===== config.mk =====
export PLATFORM = asap7
export DESIGN_NAME = seq_div_16by8_flat
export DESIGN_NICKNAME = d
export VERILOG_FILES = /design/src/rtl/seq_div_16by8_if.sv /design/src/rtl/seq_div_16by8.sv /design/src/flat_wrapper.sv
export SDC_FILE = /design/constraint.sdc
export NUM_CORES = 1
export LEC_CHECK = 0
export BUFFER_PORTS_ARGS = -buffer_cell BUFx2_ASAP7_75t_R
export CAP_MARGIN = 20
export CORE_MARGIN = 2
export CORE_UTILIZATION = 40
export CORNER = WC
export DETAILED_ROUTE_END_ITERATION = 16
export PLACE_DENSITY = 0.59
export SYNTH_ARGS = -nofsm -noshare
export SYNTH_HDL_FRONTEND = slang
export SYNTH_SLANG_ARGS = --single-unit

===== constraint.sdc =====
# times in ps, capacitances in fF
create_clock -name clk -period 770 [get_ports clk]
set_input_delay 0 -clock clk [delete_from_list [all_inputs] [get_ports clk]]
set_output_delay 0 -clock clk [all_outputs]
set_load 1 [all_outputs]

===== src/rtl/seq_div_16by8_if.sv =====
// Handshake and operand/result bundle for the sequential 2*DW/DW restoring divider.
interface seq_div_16by8_if #(parameter int DW = 8);
  logic              start;
  logic [2*DW-1:0]   dividend;
  logic [DW-1:0]     divisor;
  logic              busy;
  logic              done;
  logic [2*DW-1:0]   quotient;
  logic [DW-1:0]     remainder;
  logic              div_by_zero;

  modport master (
    output start, dividend, divisor,
    input  busy, done, quotient, remainder, div_by_zero
  );

  modport slave (
    input  start, dividend, divisor,
    output busy, done, quotient, remainder, div_by_zero
  );
endinterface


===== src/rtl/seq_div_16by8.sv =====
// Sequential restoring divider: one quotient bit per clock, MSB first, 2*DW iterations.
// Recovers a multiplier operand from a 16-bit product; divide-by-zero finishes in one cycle.
module seq_div_16by8 #(
  parameter int DW = 8
) (
  input logic             clk,
  input logic             rst,
  seq_div_16by8_if.slave  bus
);

  localparam int QW = 2 * DW;
  localparam int CW = $clog2(QW);
  localparam logic [CW-1:0] LAST = CW'(QW - 1);

  typedef enum logic [1:0] {IDLE, RUN, DONE} state_t;

  state_t          state, next_state;
  logic [QW-1:0]   dq, dq_next;
  logic [DW-1:0]   rem, rem_next, dvs;
  logic [CW-1:0]   count;
  logic [DW:0]     r, diff;
  logic            ge;
  logic            accept;
  logic [QW-1:0]   q_reg;
  logic [DW-1:0]   r_reg;
  logic            dz_reg;

  assign accept = ((state == IDLE) || (state == DONE)) && bus.start;

  // r never exceeds 2*divisor-1, so the sign of r-divisor in DW+1 bits is exactly r < divisor.
  always_comb begin
    r        = {rem, dq[QW-1]};
    diff     = r - {1'b0, dvs};
    ge       = ~diff[DW];
    rem_next = ge ? diff[DW-1:0] : r[DW-1:0];
    dq_next  = {dq[QW-2:0], ge};
  end

  always_ff @(posedge clk or posedge rst) begin
    if (rst) state <= IDLE;
    else     state <= next_state;
  end

  always_comb begin
    next_state = state;
    unique case (state)
      IDLE, DONE: begin
        if (bus.start) next_state = (bus.divisor == '0) ? DONE : RUN;
        else           next_state = IDLE;
      end
      RUN:     if (count == LAST) next_state = DONE;
      default: next_state = IDLE;
    endcase
  end

  // Operands are only latched on an accepted start, so start pulses during RUN are harmless.
  always_ff @(posedge clk or posedge rst) begin
    if (rst) begin
      dq     <= '0;
      rem    <= '0;
      dvs    <= '0;
      count  <= '0;
      q_reg  <= '0;
      r_reg  <= '0;
      dz_reg <= 1'b0;
    end else if (accept) begin
      if (bus.divisor != '0) begin
        dq    <= bus.dividend;
        dvs   <= bus.divisor;
        rem   <= '0;
        count <= '0;
      end else begin
        q_reg  <= '1;
        r_reg  <= bus.dividend[DW-1:0];
        dz_reg <= 1'b1;
      end
    end else if (state == RUN) begin
      dq    <= dq_next;
      rem   <= rem_next;
      count <= count + CW'(1);
      if (count == LAST) begin
        q_reg  <= dq_next;
        r_reg  <= rem_next;
        dz_reg <= 1'b0;
      end
    end
  end

  assign bus.busy        = (state == RUN);
  assign bus.done        = (state == DONE);
  assign bus.quotient    = q_reg;
  assign bus.remainder   = r_reg;
  assign bus.div_by_zero = dz_reg;

endmodule

===== src/flat_wrapper.sv =====
// flat-port wrapper written by rule: the top's interface ports become plain ports
module seq_div_16by8_flat 
#(
  parameter int DW = 8
)
  (clk, rst, bus_start, bus_dividend, bus_divisor, bus_busy, bus_done, bus_quotient, bus_remainder, bus_div_by_zero);
  seq_div_16by8_if #(.DW(DW)) bus_i ();
  input logic clk;
  input logic rst;
  input wire logic [$bits(bus_i.start)-1:0] bus_start;
  input wire logic [$bits(bus_i.dividend)-1:0] bus_dividend;
  input wire logic [$bits(bus_i.divisor)-1:0] bus_divisor;
  output wire logic [$bits(bus_i.busy)-1:0] bus_busy;
  output wire logic [$bits(bus_i.done)-1:0] bus_done;
  output wire logic [$bits(bus_i.quotient)-1:0] bus_quotient;
  output wire logic [$bits(bus_i.remainder)-1:0] bus_remainder;
  output wire logic [$bits(bus_i.div_by_zero)-1:0] bus_div_by_zero;
  assign bus_i.start = bus_start;
  assign bus_i.dividend = bus_dividend;
  assign bus_i.divisor = bus_divisor;
  assign bus_busy = bus_i.busy;
  assign bus_done = bus_i.done;
  assign bus_quotient = bus_i.quotient;
  assign bus_remainder = bus_i.remainder;
  assign bus_div_by_zero = bus_i.div_by_zero;
  seq_div_16by8 #(.DW(DW)) u_core (.clk(clk), .rst(rst), .bus(bus_i));
endmodule

# --- Yosys cells after proc, flatten, opt, wreduce, memory -nomap -nowiden ---
# Cells that the tools add are included.
word_totals:
  reg_bits: 63
  inputBits: 27
  out_inout_bits: 27
  word_cells: 54
op_classes:
  bitwise: 1
  n_mux: 26
  n_addsub: 2
  n_reduce_logical: 11
  n_eq_ne: 6
op_table:
  columns: ["op", "count"]
  rows:
  - ["$mux 16", 7]
  - ["$mux 8", 8]
  - ["$mux 4", 3]
  - ["$sub 9x8->9", 1]
  - ["$logic_not 8->1", 1]
  - ["$reduce_bool 8->1", 1]
  - ["$mux 2", 3]
  - ["$add 4x1->4 const B", 1]
  - ["$eq 4x4->1 const B", 1]
  - ["$mux 1", 4]
  - ["$ne 2x2->1 const B", 2]
  - ["$pmux 2 s2", 1]
  - ["$reduce_and 2->1", 2]
  - ["$reduce_bool 2->1", 2]
  - ["$reduce_and 3->1", 1]
  - ["$eq 2x1->1 const B", 1]
  - ["$eq 2x2->1 const B", 1]
  - ["$logic_not 2->1", 1]
  - ["$ne 2x1->1 const B", 1]
  - ["$reduce_or 2->1", 1]
  - ["$logic_and 1x1->1", 1]
  - ["$logic_or 1x1->1", 1]
  - ["$not 1->1", 1]

# --- Logic depth before layout (Yosys ltp) ---
# Gate-level depths: netlist of run 1.
logic_depth:
  ltp_word: 5
  mapped_depth: 11
  ltp_nobuf: 10

# --- Worst setup path after synthesis of run 1 ---
# No wires, ideal clock.
synth_timing:
  kind: "reg2reg"
  startpoint: "reg u_core.dq[15]"
  endpoint: "reg u_core.rem[2]"
  arrival_time_ps: 586.2
  n_path_buf: 1
  path_slack_ps: 150.8
  setup_time_ps: 33.0
  t_required_ps: 737.0
  path_stages_with_launch: 11
  synth_period_minus_slack_ps: 619.2
  path_cell_list: "DFFASRHQNx1 -> AND2x2 -> FAx1 -> OR2x2 -> AO221x2 -> AND3x4 -> OA31x2 -> AND4x2 -> XNOR2x1 -> AO32x1 -> BUFx3"
synth_via:
  elab_chain_cells: 4
synth_lines:
  columns: ["item", "line_no", "rtl"]
  rows:
  - ["start, declared", "seq_div_16by8.sv:18", "logic [QW-1:0] dq, dq_next;"]
  - ["start signal, assigned", "seq_div_16by8.sv:68", "dq <= bus.dividend;"]
  - ["start signal, assigned", "seq_div_16by8.sv:78", "dq <= dq_next;"]
  - ["$sub 9x8->9", "seq_div_16by8.sv:33", "diff = r - {1'b0, dvs};"]
  - ["$mux 8", "seq_div_16by8.sv:35", "rem_next = ge ? diff[DW-1:0] : r[DW-1:0];"]
  - ["$mux 8", "seq_div_16by8.sv:77", "end else if (state == RUN) begin"]
  - ["$mux 8", "seq_div_16by8.sv:66", "end else if (accept) begin"]
  - ["end signal, assigned", "seq_div_16by8.sv:79", "rem <= rem_next;"]
  - ["end, declared", "seq_div_16by8.sv:19", "logic [DW-1:0] rem, rem_next, dvs;"]
# No other way between the ends. The select of a mux whose other input is x is not followed.
# A chain may end at the register's enable or synchronous reset.

# --- Worst setup path in the final report of run 1 ---
# Ends and elaborated chain as after synthesis.

==> results.cfg, run 1 <==
[final_layout]
area_delta_synth_final_pct = 26.5
antenna_cells = 0
nNetsFinal = 581
drive_gt1_frac = 0.382

[yosys]
synth_top_cell_area_share = 0.439
syn_area_per_cell_um2 = 0.145
ys_warn_count = 1
ys_ff_latch = 63
synth_flop_cell = DFFASRHQNx1
syn_inst = 376
netlist_area_um2 = 54.4
synthTopCellsByCount = 63 x DFFASRHQNx1, 47 x INVx1, 34 x AOI21x1
ys_async_sr_fraction = 1.00
synth_area_leader_cell = DFFASRHQNx1
yosysMostFrequentCell = DFFASRHQNx1
synth.area.top_cells = DFFASRHQNx1 44%, AOI21x1 7.3%, AO21x1 5.0%, NAND2x1 5.0%, INVx1 3.8%
synthDistinctLibCells = 44
synth.yosys.seq_area_share = 0.439

[critical_path]
cp.required_ps = 836
critPathCapture = u_core.rem[2]$_DFFE_PP0P_
max_stage_delay_ps = 128
arrival_ps = 692
endpoint_kind = register
crit_chain = AND2x2 -> FAx1 -> OR2x2 -> AO221x2 -> AND3x4 -> OA31x2 -> AND4x2 -> XNOR2x1 -> AO32x1
cp_top_family = simple AND/OR/NAND/NOR gates
path_buf_inv = 0
r2r-end = u_core.rem[2]$_DFFE_PP0P_
crit_path_start_kind = register
timing.reg2reg.worst_path_depth = 9
startpoint = u_core.dq[15]$_DFFE_PP0P_
worst-path-stages = 9
path_max_fanout = 9
rrSetupSlack_ps = 144
slowest_stage = DFFASRHQNx1
timing.rr.start = u_core.dq[15]$_DFFE_PP0P_
critPathKind = reg2reg

[floorplan]
start_util = 0.414
core_area_um2 = 132
rows = 42
io_pins = 54
die_h_um = 15.7
die_x_um = 15.7
dieArea_um2 = 245

[cts]
htree_levels = 3
cts_buffers = 9
post-cts-setup-buffer-count = 0
clock_path_buffers = 2
cts_root_buffer = BUFx4
clkSlewWorstSetupHoldPaths_ps = 35
cts.sinks = 63
clk_latency_ps = 92
cts_tree = built

[status]
status = finished, final reports clean

[grt]
grt_first_pass_wirelength_um = 1960
track_usage = 0.0628
grt_max_degree = 33
grt_pass1_vias = 3829
gr-total-overflow = 0

[sta]
worst_pin_slew_ps = 221
hold_viol_final = 0
holdWs_ps = 2.73
grt_setup_unrepaired = no
drv_slew = 0
fin_crit_sh = 0.812
fin_worst_skew_ps = 6.74
setup_violations = 0
min_period_ps = 626
max_freq_mhz = 1600
finalSetupTns_ps = 0
max_slew_margin = 0.310

[route]
vias = 4192
drtPass1Iterations = 4
wl_per_cell_um = 1.93
drt_iter0_markers = 96
vias_per_cell = 6.54
detail-route-antenna-nets = 0
drc = 0
wl_um = 1240

[pwr]
power.density_nw_per_um2 = 7490
vdd_drop_max_mv = 2.15
p_leak_uw = 0.624

[run]
maxCapViolations = 0

[place]
gp_congestion = 0.551
port_buffers = 53
dp_hpwl_um = 881

[worst_hold_path]
hp-class = in2reg
## stage by stage
step	util	cell area, µm²	instances	setup slack, ps	power, µW
floorplan	-	57.2	438	151	416
global route	0.523	68.8	641	126	539
global placement	0.473	62.2	560	150	453
detailed placement	0.473	62.2	560	145	455
finish	0.523	68.8	641	144	516
CTS	0.523	68.8	641	145	518
## layer usage
layer	up-vias	wire length (µm)	track usage
M5	0	45	0.0232
M1	1579	-	-
M2	2366	489	0.140
M7	-	0	0
M4	43	90	0.0180
M3	204	615	0.125
M6	0	0	0
## worst min-delay path by stage
stage | startpoint | to | depth (start not counted)
finish | bus_dividend[3] | u_core.dq[3]$_DFFE_PP0P_ | 5
global route | bus_dividend[3] | u_core.dq[3]$_DFFE_PP0P_ | 5
CTS | bus_dividend[3] | u_core.dq[3]$_DFFE_PP0P_ | 5
detailed placement | bus_divisor[7] | u_core.dvs[7]$_DFFE_PP0P_ | 3
global placement | bus_divisor[7] | u_core.dvs[7]$_DFFE_PP0P_ | 3
floorplan | bus_divisor[6] | u_core.dvs[6]$_DFFE_PP0P_ | 2
## cell usage in the layout, fill, tap and decap left out, types with 6 or more instances in the layout
| cell type | netlist | final |
|---|---|---|
| DFFASRHQNx1 | 63 | 63 |
| AND2x2 | 18 | 18 |
| AOI22x1 | 10 | 10 |
| AND3x1 | 21 | 21 |
| BUFx4 | 0 | 9 |
| AOI21x1 | 34 | 34 |
| INVx1 | 47 | 46 |
| OR3x1 | 6 | 6 |
| OA21x2 | 15 | 15 |
| BUFx2 | 13 | 124 |
| OA211x2 | 11 | 11 |
| XNOR2x2 | 7 | 7 |
| NOR2x1 | 9 | 9 |
| TIEHIx1 | 1 | 63 |
| AO21x1 | 31 | 31 |
| NAND2x1 | 31 | 31 |
## registers in the layout (all words and copies together), names as in the netlist
register / count
u_core.bus.div_by_zero: 1
u_core.rem: 8
u_core.dvs: 8
u_core.state: 2
u_core.bus.remainder: 8
u_core.dq: 16
u_core.count: 4
u_core.bus.quotient: 16
## kinds of logic after synthesis
kind of cell    Yosys count  synth area share
xor+xnor                 10            0.0300
flops                    63             0.439
buf+inv                  69            0.0702
other cells               1          0.000803
fa+ha+maj                 2           0.00616
simple gates            105             0.181
compound gates          126             0.273
## timing repair
action / 4_1_cts / 5_1_grt
hold buffers: 66 / 0
gates resized for setup: 0 / 0
hold endpoints to repair: 63 / 0
## worst reg2reg max path, stage delays in order (launching register included)
cell and delay [ps]:
DFFASRHQNx1 128, AND2x2 55, FAx1 49, OR2x2 49
AO221x2 53, AND3x4 51, OA31x2 65, AND4x2 73
XNOR2x1 36, AO32x1 41
## where the power goes
group	internal [µW]	switching, µW
clock	25.4	29.2
sequential	132	36.6
combinational	151	141
total	308	207
## final cells by class
cell class,count,area [µm²]
fillers,730,62.8
clock inverters,4,0.554
flip-flops and latches,63,23.9
multi-input cells,243,26.7
repair buffers,124,9.04
well taps,84,2.45
inverters,49,2.20
clock buffers,11,1.27
tie cells,63,2.76
Note: power is estimated with default switching activity, not from simulation.
==> run 2: changes to the inputs <==
--- a/config.mk
+++ b/config.mk
@@ -11,7 +11,7 @@
 export CORE_UTILIZATION = 40
 export CORNER = WC
 export DETAILED_ROUTE_END_ITERATION = 16
-export PLACE_DENSITY = 0.59
+export PLACE_DENSITY = 0.62
 export SYNTH_ARGS = -nofsm -noshare
 export SYNTH_HDL_FRONTEND = slang
 export SYNTH_SLANG_ARGS = --single-unit
==> constraint.sdc (replaced) <==
# times in ps, capacitances in fF
create_clock -name clk -period 530 [get_ports clk]
set_input_delay 0 -clock clk [delete_from_list [all_inputs] [get_ports clk]]
set_output_delay 0 -clock clk [all_outputs]
set_load 1 [all_outputs]
==> run 2 against run 1 <==
Against the previous run:
- the run now ends with negative setup slack unresolved
- global-route usage grew 0.14 points
- register-to-register slack worse by 170 ps
- non-clock buffer count up 28
- first-iteration DRC count up 11%
- clock-buffer cell count is the same
- combinational power up 62%
- total power is 53% higher
- critical path depth grew 1
- clock skew decreased by 1.0 ps
- sequential share of layout area shrank 1.1 points
- cell area increased by 3.2%
- fmax rose by 12%
- critical endpoint is now u_core.bus.remainder[2]$_DFFE_PP0P_
==> results.cfg, run 2 (synthesis results as in run 1) <==
[sta]
worst_pin_slew_ps = 212
finalWorstSetupSlack_ps = -26.7
min_period_ps = 557
max_slew_margin = 0.337
holdWs_ps = 6.42
setup_violations = 18
grt_setup_unrepaired = yes
hold_viol_final = 0
drv_slew = 0
fin_worst_skew_ps = 5.73
max_freq_mhz = 1800
fin_crit_sh = 1.05
finalSetupTns_ps = -342

[pwr]
seqPwrFrac = 0.304
vdd_drop_max_mv = 3.02
p_total_uw = 788
power.density_nw_per_um2 = 11100
p_leak_uw = 0.669
switchingPower_uw = 310
swShare = 0.393
clkPwrFrac = 0.095
combPwrFrac = 0.601
intPower_uw = 477

[critical_path]
endpoint_kind = register
cp.required_ps = 593
crit_path_start_kind = register
arrival_ps = 620
critPathKind = reg2reg
path_max_fanout = 7

[route]
vias = 4287
drc = 0
wl_um = 1260
wl_per_cell_um = 1.89
m2_length_um = 501
drtPass1Iterations = 4
route.m4.wl_um = 88
detail-route-antenna-nets = 0
drt_iter0_markers = 107
vias_per_cell = 6.42
wl_m3_um = 614

[final_layout]
postLayoutCoreUtil = 0.540
nNetsFinal = 609
mostFrequentLayoutCells = 139 x BUFx2, 63 x DFFASRHQNx1, 63 x TIEHIx1, 46 x INVx1, 34 x AOI21x1
mostFrequentLayoutCell = BUFx2
finish.instance_area_um2 = 71.0
area_delta_synth_final_pct = 30.5
antenna_cells = 0
drive_gt1_frac = 0.416

[floorplan]
core_area_um2 = 132
die_h_um = 15.7
dieArea_um2 = 245
io_pins = 54
die_x_um = 15.7
start_util = 0.414
rows = 42

[cts]
cts.sinks = 63
htree_levels = 3
clock_path_buffers = 2
clk_latency_ps = 91
cts_tree = built
clkSlewWorstSetupHoldPaths_ps = 31
cts_buffers = 9
cts_root_buffer = BUFx4

[place]
dp_hpwl_um = 925
gp_congestion = 0.617
dpl_cell_area_um2 = 64.2
port_buffers = 53

[run]
maxCapViolations = 0

[status]
status = finished with violations
violations = negative setup slack

[worst_hold_path]
hp-class = in2reg

[grt]
grt_max_degree = 44
grt_pass1_vias = 4006
gr-total-overflow = 0
track_usage = 0.0642
grt_first_pass_wirelength_um = 2030
[run 2: cell count changes in the layout (fill, tap and decap cells not counted), sizes merged]
cell | before | now
BUF | 135 | 163
CKINVDC | 1 | 0
[run 2: per-stage QoR]
| step | instances | setup slack, ps |
|---|---|---|
| final | 668 | -26.7 |
| after global routing | 668 | -47.9 |
| after CTS | 663 | -30.9 |
| after detailed placement | 586 | -28.6 |
| after global placement | 586 | -21.7 |
| after floorplan | 438 | -84.2 |
[run 2: critical path, cell delays in order, from the launching register on]
cell,delay (ps)
DFFASRHQNx1,91
INVx1,20
AND2x2,35
FAx1,43
OR2x2,47
AO221x2,45
AND3x4,42
OA31x2,58
AND4x2,69
AND3x1,40
OA33x2,36
[run 2: power by group through the flow]
| stage | sequential (µW) | clock (µW) | combinational (µW) |
|---|---|---|---|
| floorplan | 237 | 0 | 368 |
| global placement | 242 | 0 | 442 |
| finish | 239 | 74.9 | 474 |
| CTS | 239 | 75.7 | 463 |
| detailed placement | 242 | 0 | 446 |
| global route | 243 | 80.3 | 498 |
[run 2: layout make-up]
class | count | area (µm²)
multi-input combinational | 243 | 26.9
tie | 63 | 2.76
tap | 84 | 2.45
sequential | 63 | 23.9
fill | 704 | 60.6
timing repair buffer | 152 | 11.3
clock buffer | 11 | 1.27
inverter | 49 | 2.20
clock inverter | 3 | 0.233
[run 2: what timing repair did]
action	CTS	global route
resized for setup	3	4
pin swaps	11	5
hold endpoints to repair	75	1
setup buffers	1	4
hold buffers	62	1
setup endpoints to repair	18	18
[run 2: path summary, 6_finish.rpt]
check	depth (start not counted)	slack, ps	end	start
max	10	-27	u_core.bus.remainder[2]$_DFFE_PP0P_	u_core.dvs[0]$_DFFE_PP0P_
min	5	6	u_core.dq[1]$_DFFE_PP0P_	bus_dividend[1]
max reg2reg	10	-27	u_core.bus.remainder[2]$_DFFE_PP0P_	u_core.dvs[0]$_DFFE_PP0P_
min reg2reg	1	83	u_core.bus.quotient[3]$_DFFE_PP0P_	u_core.bus.quotient[3]$_DFFE_PP0P_
max in group asynchronous	5	377	u_core.dq[4]$_DFFE_PP0P_	rst
min in group asynchronous	4	11	u_core.rem[5]$_DFFE_PP0P_	rst
[run 2: metal layers]
layer / vias to the layer above / GRT usage / share of wire
M3: 223 / 0.127 / 0.49
M2: 2385 / 0.143 / 0.40
M7: - / 0 / 0
M6: 0 / 0 / 0
M5: 0 / 0.0275 / 0.047
M1: 1633 / - / -
M4: 46 / 0.0159 / 0.070
==> run 3: changes to the inputs <==
--- a/config.mk
+++ b/config.mk
@@ -7,6 +7,7 @@
 export LEC_CHECK = 0
 export BUFFER_PORTS_ARGS = -buffer_cell BUFx2_ASAP7_75t_R
 export CAP_MARGIN = 20
+export CORE_ASPECT_RATIO = 1.75
 export CORE_MARGIN = 2
 export CORE_UTILIZATION = 40
 export CORNER = WC
==> run 3 against run 2 <==
Against the previous run:
- the run still ends with negative setup slack unresolved
- first-iteration DRC count is 45% higher
- non-clock buffer count shrank 5
- via count is 0.72% higher
- hold slack worse by 3.0 ps
- largest cell class unchanged
- highest routed layer unchanged
- final cell count increased by 3.7%
- clock-buffer cell count up 1
- total power about the same
- fmax fell by 2.2%
- sequential share of layout area fell by 0.19 points
- cell area up 0.57%
==> results.cfg, run 3 (synthesis results as in run 1) <==
[floorplan]
die_x_um = 12.8
start_util = 0.412
rows = 56
dieArea_um2 = 249
die_h_um = 19.4
core_area_um2 = 132
io_pins = 54

[critical_path]
rrSetupSlack_ps = -39
timing.reg2reg.worst_path_depth = 10
max_stage_delay_ps = 97
cp.required_ps = 594
path_max_fanout = 7
crit_path_start_kind = register
crit_chain = INVx1 -> AND2x2 -> FAx1 -> OR2x2 -> AO221x2 -> AND3x4 -> OA31x2 -> NAND2x1 -> OA21x2 -> OA22x2
slowest_stage = DFFASRHQNx1
timing.rr.start = u_core.dvs[0]$_DFFE_PP0P_
critPathKind = reg2reg
critPathCapture = u_core.bus.remainder[5]$_DFFE_PP0P_
endpoint_kind = register
r2r-end = u_core.bus.remainder[5]$_DFFE_PP0P_
arrival_ps = 633
startpoint = u_core.dvs[0]$_DFFE_PP0P_

[sta]
fin_crit_sh = 1.07
max_freq_mhz = 1760
min_period_ps = 569
max_slew_margin = 0.408
hold_viol_final = 0
holdWs_ps = 3.43
fin_worst_skew_ps = 6.13
drv_slew = 0
worst_pin_slew_ps = 189
finalWorstSetupSlack_ps = -39.1
setup_violations = 18
grt_setup_unrepaired = yes

[place]
port_buffers = 53
gp_congestion = 0.600
dpl_cell_area_um2 = 64.9
dp_hpwl_um = 1040

[run]
maxCapViolations = 0

[grt]
grtUsagem3 = 0.157
use_m2 = 0.120
m4_usage = 0.0194
grt_first_pass_wirelength_um = 2130
grt_pass1_vias = 4122
track_usage = 0.0662
gr-total-overflow = 0
busiest_layer = M3
grt_max_degree = 42

[final_layout]
mostFrequentLayoutCell = BUFx2
mostFrequentLayoutCells = 141 x BUFx2, 63 x DFFASRHQNx1, 63 x TIEHIx1, 46 x INVx1, 34 x AOI21x1
nNetsFinal = 604
antenna_cells = 0
drive_gt1_frac = 0.411
finish.instance_area_um2 = 71.5
area_delta_synth_final_pct = 31.3

[route]
vias = 4318
wl_per_cell_um = 1.97
drt_iter0_markers = 155
vias_per_cell = 6.23
drtPass1Iterations = 4
detail-route-antenna-nets = 0
wl_um = 1360
drc = 0

[cts]
clkSlewWorstSetupHoldPaths_ps = 35
cts_buffers = 9
clk_latency_ps = 91
clock_path_buffers = 2
htree_levels = 3
cts_root_buffer = BUFx4
cts.sinks = 63
cts_tree = built

[status]
status = finished with violations
violations = negative setup slack

[worst_hold_path]
hp-class = in2reg

[pwr]
vdd_drop_max_mv = 2.57
p_leak_uw = 0.659
power.density_nw_per_um2 = 11000
[run 3: cell types whose count changed in the layout (fill, tap and decap cells not counted), sizes merged]
cell,previous run,this run
BUF,163,159
INV,52,53
[run 3: final cells by class]
cell class                 count  area (µm²)
inverter                      49        2.20
sequential                    63        23.9
timing repair buffer         147        10.9
clock buffer                  12        1.37
tie                           63        2.76
fill                         745        60.8
multi-input combinational    243        26.8
tap                          112        3.27
clock inverter                 4       0.335
[run 3: metal layers]
| metal | wire (µm) | share of wire |
|---|---|---|
| M2 | 428 | 0.31 |
| M3 | 799 | 0.59 |
| M4 | 92 | 0.068 |
| M5 | 42 | 0.031 |
| M6 | 0 | 0 |
| M7 | 0 | 0 |
[run 3: critical path: cells and delay by family, from the launching register on]
family	cells	cell delay [ps]
flip-flops	1	97
buffers and inverters	1	25
AO/OA/AOI/OAI	4	198
adder cells (fa/ha/maj)	1	35
AND/OR/NAND/NOR	4	185
[run 3: worst min-delay path by stage]
stage | to | slack (ps) | cells after the start | start
final | u_core.dq[4]$_DFFE_PP0P_ | 3 | 5 | bus_dividend[4]
after global routing | u_core.dq[4]$_DFFE_PP0P_ | 0.7 | 5 | bus_dividend[4]
after CTS | u_core.dq[1]$_DFFE_PP0P_ | 0.2 | 5 | bus_dividend[1]
after detailed placement | u_core.dvs[6]$_DFFE_PP0P_ | 43 | 3 | bus_divisor[6]
after global placement | u_core.dvs[6]$_DFFE_PP0P_ | 42 | 3 | bus_divisor[6]
after floorplan | u_core.dvs[6]$_DFFE_PP0P_ | 7 | 2 | bus_divisor[6]
[run 3: repair_timing]
action,in CTS,in global routing
setup buffers,2,1
pin swaps,6,3
resized for setup,2,1
endpoints found under the hold margin,73,4
hold buffers,59,4
endpoints found under the setup margin,18,18
[run 3: power breakdown]
| part | total [µW] | internal (µW) | switching (µW) |
|---|---|---|---|
| registers | 240 | 192 | 47.4 |
| logic | 467 | 239 | 227 |
| clock network | 81.8 | 39.3 | 42.4 |
| total | 788 | 471 | 317 |
[run 3: per-stage QoR]
stage | utilization | setup slack (ps) | power, µW | instances | TNS (ps)
4_1_cts | 0.537 | -33.7 | 787 | 688 | -437
3_3_place_gp | 0.490 | -26.9 | 686 | 611 | -318
2_1_floorplan | - | -84.2 | 604 | 438 | -708
5_1_grt | 0.540 | -52.7 | 819 | 693 | -801
3_5_place_dp | 0.490 | -36.0 | 690 | 611 | -465
6_report | 0.540 | -39.1 | 788 | 693 | -559
